$ cat config.mk
export PLATFORM = asap7
export DESIGN_NAME = datasram_resp
export DESIGN_NICKNAME = d
export VERILOG_FILES = /design/src/rtl/datasram_resp.sv
export SDC_FILE = /design/constraint.sdc
export NUM_CORES = 1
export LEC_CHECK = 0
export BUFFER_PORTS_ARGS = -buffer_cell BUFx4_ASAP7_75t_R
export CAP_MARGIN = 20
export CORE_MARGIN = 0.5
export CORE_UTILIZATION = 61
export CORNER = BC
export CTS_CLUSTER_SIZE = 14
export DETAILED_ROUTE_END_ITERATION = 10
export PLACE_DENSITY_LB_ADDON = 0.12
export SYNTH_ARGS = -nofsm -noshare
export SYNTH_HDL_FRONTEND = slang
export SYNTH_SLANG_ARGS = --single-unit
$ cat constraint.sdc
# times in ps, capacitances in fF
create_clock -name clk -period 523 [get_ports clk]
set_clock_uncertainty 20 [all_clocks]
set_input_delay 26.15 -clock clk [delete_from_list [all_inputs] [get_ports clk]]
set_output_delay 26.15 -clock clk [all_outputs]
set_load 0.5 [all_outputs]
$ cat src/rtl/datasram_resp.sv
// Data SRAM front end: a core request FIFO and a host port share one single-port SRAM.
// The host has fixed priority. Read data returns one cycle after issue to whichever side issued it.
module datasram_resp #(
  parameter int unsigned AW    = 13,
  parameter int unsigned DW    = 16,
  parameter int unsigned DEPTH = 4
) (
  input  logic          clk,
  input  logic          rst_n,
  input  logic [15:0]   datasram_ctrl,
  input  logic [DW-1:0] core_wdata,
  output logic [DW-1:0] core_rdata,
  output logic          core_rvalid,
  output logic          core_stall,
  input  logic          host_req,
  input  logic          host_we,
  input  logic [AW-1:0] host_addr,
  input  logic [DW-1:0] host_wdata,
  output logic          host_gnt,
  output logic [DW-1:0] host_rdata,
  output logic          host_rvalid,
  output logic          sram_ce,
  output logic          sram_we,
  output logic [AW-1:0] sram_addr,
  output logic [DW-1:0] sram_wdata,
  input  logic [DW-1:0] sram_rdata,
  output logic          err_overflow,
  output logic          err_conflict
);

  localparam int unsigned PW = $clog2(DEPTH);
  localparam logic [PW:0] FULL_CNT = (PW+1)'(DEPTH);

  logic [AW-1:0] q_addr  [DEPTH];
  logic [DW-1:0] q_wdata [DEPTH];
  logic [DEPTH-1:0] q_we;
  logic [PW-1:0] wr_ptr, rd_ptr;
  logic [PW:0]   count;
  logic core_pend, host_pend;

  logic core_rd, core_wr, core_req, conflict;
  logic empty, full, host_issue, core_issue, push, drop;
  logic ctrl_unused;

  assign ctrl_unused = datasram_ctrl[15];
  assign core_rd     = datasram_ctrl[13];
  assign core_wr     = datasram_ctrl[14];
  assign core_req    = core_rd ^ core_wr;
  assign conflict    = core_rd & core_wr;

  assign empty = (count == '0);
  assign full  = (count == FULL_CNT);

  // Issue is gated by rst_n so every SRAM-side output is quiet while reset is held.
  // The FIFO is never empty-bypassed, so a request pushed this cycle cannot issue before the next.
  assign host_issue = rst_n & host_req;
  assign core_issue = rst_n & ~host_req & ~empty;
  assign push       = core_req & (~full | core_issue);
  assign drop       = core_req & full & ~core_issue;

  always_ff @(posedge clk) begin
    if (push) begin
      q_addr[wr_ptr]  <= datasram_ctrl[AW-1:0];
      q_wdata[wr_ptr] <= core_wdata;
      q_we[wr_ptr]    <= core_wr;
    end
  end

  always_ff @(posedge clk or negedge rst_n) begin
    if (!rst_n) begin
      wr_ptr       <= '0;
      rd_ptr       <= '0;
      count        <= '0;
      core_pend    <= 1'b0;
      host_pend    <= 1'b0;
      err_overflow <= 1'b0;
      err_conflict <= 1'b0;
    end else begin
      if (push)       wr_ptr <= wr_ptr + PW'(1);
      if (core_issue) rd_ptr <= rd_ptr + PW'(1);
      case ({push, core_issue})
        2'b10:   count <= count + (PW+1)'(1);
        2'b01:   count <= count - (PW+1)'(1);
        default: count <= count;
      endcase
      core_pend <= core_issue & ~q_we[rd_ptr];
      host_pend <= host_issue & ~host_we;
      if (drop)     err_overflow <= 1'b1;
      if (conflict) err_conflict <= 1'b1;
    end
  end

  always_comb begin
    sram_ce    = 1'b0;
    sram_we    = 1'b0;
    sram_addr  = '0;
    sram_wdata = '0;
    if (host_issue) begin
      sram_ce    = 1'b1;
      sram_we    = host_we;
      sram_addr  = host_addr;
      sram_wdata = host_wdata;
    end else if (core_issue) begin
      sram_ce    = 1'b1;
      sram_we    = q_we[rd_ptr];
      sram_addr  = q_addr[rd_ptr];
      sram_wdata = q_wdata[rd_ptr];
    end
  end

  assign host_gnt    = host_issue;
  assign core_stall  = full;
  assign core_rvalid = core_pend;
  assign host_rvalid = host_pend;
  assign core_rdata  = core_pend ? sram_rdata : '0;
  assign host_rdata  = host_pend ? sram_rdata : '0;

endmodule

==> implementation parameters, run 1 <==
Parameter                              Value

Run status
  Status    completed

Global route
  Gr usage total    15.43%
  GR Overflow Total    0
  Wire length of the first global-routing pass    approximately 4 mm
  Maximum number of pins on one net before global-route repair    between 90 and 100
  Number of global-route vias before repair    8,557

Floorplan
  Number of cell rows    47
  Initial core utilization    62.32%
  Core ar.    between 150 and 200 µm²
  Die H    13.91 µm
  Die width    13.91 µm
  I/O pin count    150
  Die area    193.4 µm²

Finish
  N_diodes    0
  Share of final-layout standard cells stronger than drive strength 1    40.11%
  Growth of design area from synthesis to finish    25.69%
  Area of the multi-input gates    49.73 µm²
  Final-stage net count    1,145
  Flip-flop and latch area    39.16 µm²
  Number of filler instances in the final layout    just over 800
  Non-filler cells, final    1,171

Drt
  M4 WL post-DR    300 µm
  Detailed router's first-iteration violation count    251
  Post-detailed-route count of antenna-violating nets    0
  Remaining design rule violation count    0
  Number of optimization iterations in the first detailed-route pass    4
  Routed len/inst    2.078 µm
  DRT M2 WL    roughly 760 µm
  Mean number of vias per cell    7.640
  Routed length on M3    1.279 mm
  Final wirelength    2.433 mm
  Number of vias in the routed layout    about 8,900

Timing
  Minimum clock period after layout    349.2 ps
  Final setup fails    0
  Setup repair after global routing missed its margin    no
  Setup tns final    0 ps
  Final worst path period share    66.77%
  Final hold viol count    0
  Tightest Pin Transition    186.3 ps
  Final max-slew violation count    0
  Peak clock frequency supported by timing    around 2900 MHz
  Normalized max-slew margin    41.80%

Clock network
  Cts bufs inserted    17
  Number of buffers on the longest clock path    2
  Cell chosen for the clock root    BUFx4_ASAP7_75t_R
  H-Tree Depth    4
  # Post-CTS Setup Buffers    0
  Clock latency of the later-clocked register in the worst-skew pair    61 ps
  CTS clk-pin slew, worst paths    11 ps
  Number of clock sinks seen by CTS    ~130
  TritonCTS clock tree    built
  Post-cts resize count    0

Synth
  Number of instances in the synthesized netlist    850
  Syn Area/Cell    0.1196 µm²
  Synth cell types    33
  Part of the Yosys area used for sequential elements    38.53%
  Post-Syn Area    101.6 µm²
  Total of warnings raised by yosys    1
  Number of flip-flops and latches in the synthesized netlist    roughly 130

Critical path
  Critical path class    reg2out
  Highest fanout seen on the critical path    32
  Critical path required time    477 ps
  Critical Path End Type    output port
  Data arrival time of the critical path    303 ps
  Critical path startpoint category    flop

Power and ir drop
  PwrDens    18,190 nW/µm²
  Static power due to leakage    78.38 nW
  Max IR drop VDD    4823 µV

Flow run
  Maximum capacitance violations    0

Place
  Inst Count DP    1,022
  Gpl congestion    between 0.5 and 0.6
  Post-detail-place hpwl    1.316 mm
  Port Buf Inserts    ~150

Worst hold path
  Class of the tightest hold or removal check    in2reg
## placed cells by master (no fill, tap or decap), drive strengths merged, types with 3 or more instances in the layout
| master | synthesis | routed |
|---|---|---|
| DFFASRHQN | 11 | 11 |
| OA21 | 32 | 32 |
| AO21 | 148 | 148 |
| XNOR2 | 4 | 4 |
| AND3 | 7 | 7 |
| AOI21 | 5 | 5 |
| BUF | 88 | 300 |
| INV | 128 | 133 |
| OA211 | 30 | 30 |
| TIEHI | 1 | 11 |
| AND4 | 89 | 89 |
| OR4 | 34 | 34 |
| NOR2 | 33 | 33 |
| AO32 | 30 | 30 |
| OR3 | 3 | 3 |
| NAND2 | 34 | 34 |
| DFFHQN | 120 | 120 |
| AND2 | 37 | 37 |
## metal layers
metal  global-route usage (%)  part of all wire, %  vias up
M2                      32.39                   31     4689
M1                          -                    -     3373
M5                      4.387                  3.6        0
M6                          0                    0        0
M7                          0                    0        -
M4                      3.594                   12      131
M3                      34.13                   53      753
## cell usage after synthesis, drive strengths merged
master     number  area (µm²)
NOR3            1      0.1604
DFFASRHQN      11       4.170
DFFHQN        120       34.99
AOI21           5      0.5832
OR4            34       3.470
AOI22           2      0.2916
AND2           37       3.237
AO21          148       13.17
INV           128       5.628
AND3            7      0.6124
OR2             2      0.1750
AO32           30       3.499
OA21           32       3.266
XNOR2           4      0.6415
XOR2            2      0.3208
BUF            88       7.071
OA31            2      0.4374
OA211          30       3.499
NOR2           33       2.887
OAI21           2      0.2333
AND4           89       9.083
OAI22           2      0.2916
NAND2          34       3.033
AO211           1      0.2333
OR3             3      0.2624
AOI211          2      0.3499
TIEHI           1     0.04374
## final cells by class
| class | count | share of cell area (%) |
|---|---|---|
| timing repair buffer | 273 | 19.24 |
| sequential | 131 | 30.66 |
| clock inverter | 5 | 0.3081 |
| tie | 11 | 0.3766 |
| clock buffer | 27 | 3.937 |
| inverter | 128 | 4.405 |
| multi-input combinational | 502 | 38.93 |
| tap | 94 | 2.146 |
## through the flow
stage	hold WS (ps)	worst slack [ps]	utilization, %	instance area (µm²)	total power, mW
after CTS	0.01926	177.3	78.09	127.4	2.306
after detailed placement	16.57	195.1	69.62	113.5	1.863
final	1.480	173.8	78.33	127.8	2.324
after global placement	16.05	195.6	69.62	113.5	1.848
after floorplan	-10.75	308.7	-	102.1	1.733
after global routing	0.09853	165.7	78.33	127.8	2.386
## critical path: stages (launching register included)
cell,delay [ps]
DFFASRHQNx1_ASAP7_75t_R,66
AND3x1_ASAP7_75t_R,31
NOR3x1_ASAP7_75t_R,69
AO32x1_ASAP7_75t_R,47
BUFx4_ASAP7_75t_R,19
## worst paths after layout
kind	startpoint	end	slack [ps]	depth (start not counted)
worst max-delay path	count[0]$_DFFE_PN0P_	sram_addr[12]	174	4
worst min register to register	q_wdata[0][13]$_DFFE_PP_	q_wdata[0][13]$_DFFE_PP_	17	1
max in group asynchronous	rst_n	rd_ptr[0]$_DFFE_PN0P_	453	4
worst min-delay path	datasram_ctrl[1]	q_addr[1][1]$_DFFE_PP_	1	5
min in group asynchronous	rst_n	count[0]$_DFFE_PN0P_	10	4
worst max register to register	count[0]$_DFFE_PN0P_	q_wdata[1][7]$_DFFE_PP_	207	4
## logic make-up after synthesis
kind of cell    share of synthesized area (%)
compound gates                          25.43
simple gates                            22.55
buf+inv                                 12.49
flops                                   38.53
xor+xnor                               0.9468
other cells                           0.04304
## sequential cells by signal, summed over array words and instances, names as in the netlist, 2 cells and up
name and flops:
count 3, q_addr 52, q_wdata 64, q_we 4, rd_ptr 2, wr_ptr 2
## power breakdown
group	switching (mW)	total, mW	internal (mW)
Clock	0.156	0.424	0.268
Combinational	0.523	1.09	0.564
Sequential	0.104	0.813	0.709
## timing repair
item | CTS | global route
setup endpoints to repair | 0 | 0
hold buffers | 115 | 1
endpoints found under the hold margin | 134 | 2
(Power assumes the default switching activity.)
==> run 2: changes to the inputs <==
- CORE_UTILIZATION: 61 -> 57
- clock period: 523 -> 340 ps (I/O delays scaled with it)
==> implementation parameters, run 2 (same netlist as run 1, synthesis figures left out) <==
Parameter                              Value

Clock network
  Number of buffers on the longest clock path    2
  CTS clk-pin slew, worst paths    10 ps
  Number of clock sinks seen by CTS    131
  Cell chosen for the clock root    BUFx4_ASAP7_75t_R
  H-Tree Depth    4
  Clock latency of the later-clocked register in the worst-skew pair    61 ps
  Cts bufs inserted    17
  # Post-CTS Setup Buffers    0
  TritonCTS clock tree    built

Finish
  Most flop-heavy register    q_wdata
  Largest regs    q_wdata x64, q_addr x52, q_we x4
  Final-stage net count    ~1,200
  Final Instance Area    130.7 µm²
  Util after Layout    74.37%
  N_diodes    0
  Share of final-layout standard cells stronger than drive strength 1    a little over two fifths
  Growth of design area from synthesis to finish    28.59%
  Highest-count cells in the layout ignoring fill and taps    149 x BUFx4_ASAP7_75t_R, 140 x BUFx2_ASAP7_75t_R, 133 x AO21x1_ASAP7_75t_R
  Most common cell after layout, fill and taps aside    BUFx4_ASAP7_75t_R
  Non-filler cells, final    about 1,200
  Number of filler instances in the final layout    roughly 900
  Number of flip-flops under the largest register name    64

Global route
  GR Util M2    32.02%
  Maximum number of pins on one net before global-route repair    94
  GR Overflow Total    0
  M4 track demand over resource    3.488%
  Number of global-route vias before repair    8,645
  Busiest metal layer after global routing    M3
  M3 Use GR    between 30% and 40%
  Wire length of the first global-routing pass    4.012 mm
  Gr usage total    14.84%

Drt
  Number of vias in the routed layout    9,016
  Detailed router's first-iteration violation count    ~230
  Post-detailed-route count of antenna-violating nets    0
  Final wirelength    roughly 2.5 mm
  Routed len/inst    2.117 µm
  Number of optimization iterations in the first detailed-route pass    4
  Mean number of vias per cell    7.495
  Remaining design rule violation count    0

Timing
  Final max-slew violation count    0
  Setup tns final    0 ps
  Minimum clock period after layout    330.8 ps
  Final worst path period share    about 100%
  Peak clock frequency supported by timing    3023 MHz
  Final hold viol count    0
  Post-route setup slack    roughly 9.2 ps
  Setup repair after global routing missed its margin    no
  Tightest Pin Transition    146.7 ps
  Normalized max-slew margin    a little over half
  Final hold slack    1.707 ps
  Final setup fails    0

Place
  Post-place instance area    114.5 µm²
  Inst Count DP    between 1,000 and 1,500
  Port Buf Inserts    between 100 and 150
  Gpl congestion    0.5332
  Post-detail-place hpwl    1.453 mm
  Setup Slack @ Placement    ~68 ps

Power and ir drop
  Total Power Consumption    3.681 mW
  Static power due to leakage    80.55 nW
  Max IR drop VDD    9169 µV
  PwrDens    28,160 nW/µm²

Critical path
  Highest fanout seen on the critical path    17
  Critical path startpoint category    flop
  Critical Path End Type    output port
  Critical path required time    303 ps
  CP cell instances    AND3x1, NOR3x1, BUFx3, AO32x1, BUFx4
  Flop-to-flop setup slack    57 ps
  Critical path class    reg2out
  Cell depth of the worst flop-to-flop path    7
  Data arrival time of the critical path    a little under 300 ps
  Delay contributed by the slowest stage of the critical path    65 ps
  Critical path's slowest cell    DFFASRHQNx1_ASAP7_75t_R
  Crit Reg-Reg Endpoint    q_addr[0][8]$_DFFE_PP_
  Crit Reg-Reg Startpoint    count[0]$_DFFE_PN0P_

Flow run
  Maximum capacitance violations    0

Floorplan
  I/O pin count    150
  Die H    between 10 and 15 µm
  Initial core utilization    57.83%
  Die area    206.0 µm²
  Die width    14.35 µm
  Core ar.    175.7 µm²
  Number of cell rows    49

Run status
  Status    completed

Worst hold path
  Startpoint of the lowest-slack hold path    host_req
  Number of instances on the worst hold path    4
  Class of the tightest hold or removal check    in2reg
  Worst-case hold path end point    core_rvalid$_DFF_PN0_
## run 2: cell types whose count changed in the layout (fill, tap and decap cells not counted)
| cell | change |
|---|---|
| BUFx12_ASAP7_75t_R | -2 |
| INVx3_ASAP7_75t_R | -1 |
| BUFx24_ASAP7_75t_R | +3 |
| INVx5_ASAP7_75t_R | -1 |
| BUFx3_ASAP7_75t_R | +5 |
| BUFx16f_ASAP7_75t_R | -1 |
| BUFx2_ASAP7_75t_R | +22 |
| BUFx6f_ASAP7_75t_R | +3 |
## run 2: area by class of cell
class / count / area [µm²] / share of cell area, %
clock inverter: 3 / 0.2187 / 0.1673
clock buffer: 29 / 5.949 / 4.552
tie: 11 / 0.4811 / 0.3681
timing repair buffer: 301 / 26.67 / 20.40
multi-input combinational: 502 / 49.73 / 38.05
sequential: 131 / 39.16 / 29.96
inverter: 128 / 5.628 / 4.306
tap: 98 / 2.858 / 2.187
## run 2: worst max path at each step
| stage | from | endpoint | slack [ps] |
|---|---|---|---|
| finish | count[0]$_DFFE_PN0P_ | sram_wdata[4] | 9 |
| CTS | count[0]$_DFFE_PN0P_ | sram_wdata[15] | 12 |
| floorplan | count[0]$_DFFE_PN0P_ | q_addr[2][10]$_DFFE_PP_ | 130 |
| detailed placement | rst_n | q_wdata[1][9]$_DFFE_PP_ | 68 |
| global route | count[0]$_DFFE_PN0P_ | sram_wdata[14] | 2 |
| global placement | rst_n | q_wdata[1][9]$_DFFE_PP_ | 69 |
## run 2: layer usage
layer	part of all wire (%)	wire length [µm]
M5	2.2	56
M7	0	0
M2	33	835
M4	13	331
M3	52	1323
M6	0	0
## run 2: worst max-delay path: cells and delay by family (launching register included)
| family | cells | cell delay, ps |
|---|---|---|
| buffers and inverters | 2 | 56 |
| DFF | 1 | 65 |
| AOI/OAI and AO/OA | 1 | 26 |
| and+or+nand+nor | 2 | 79 |
## run 2: power breakdown
part / leakage [nW] / internal (mW) / switching (mW)
clock network: 5.80 / 0.490 / 0.244
logic: 55.0 / 0.878 / 0.815
registers: 19.7 / 1.09 / 0.162
total: 80.6 / 2.46 / 1.22
## run 2: what timing repair did
action	CTS	global route
endpoints found under the hold margin	134	1
resized for setup	0	0
hold buffers	136	1
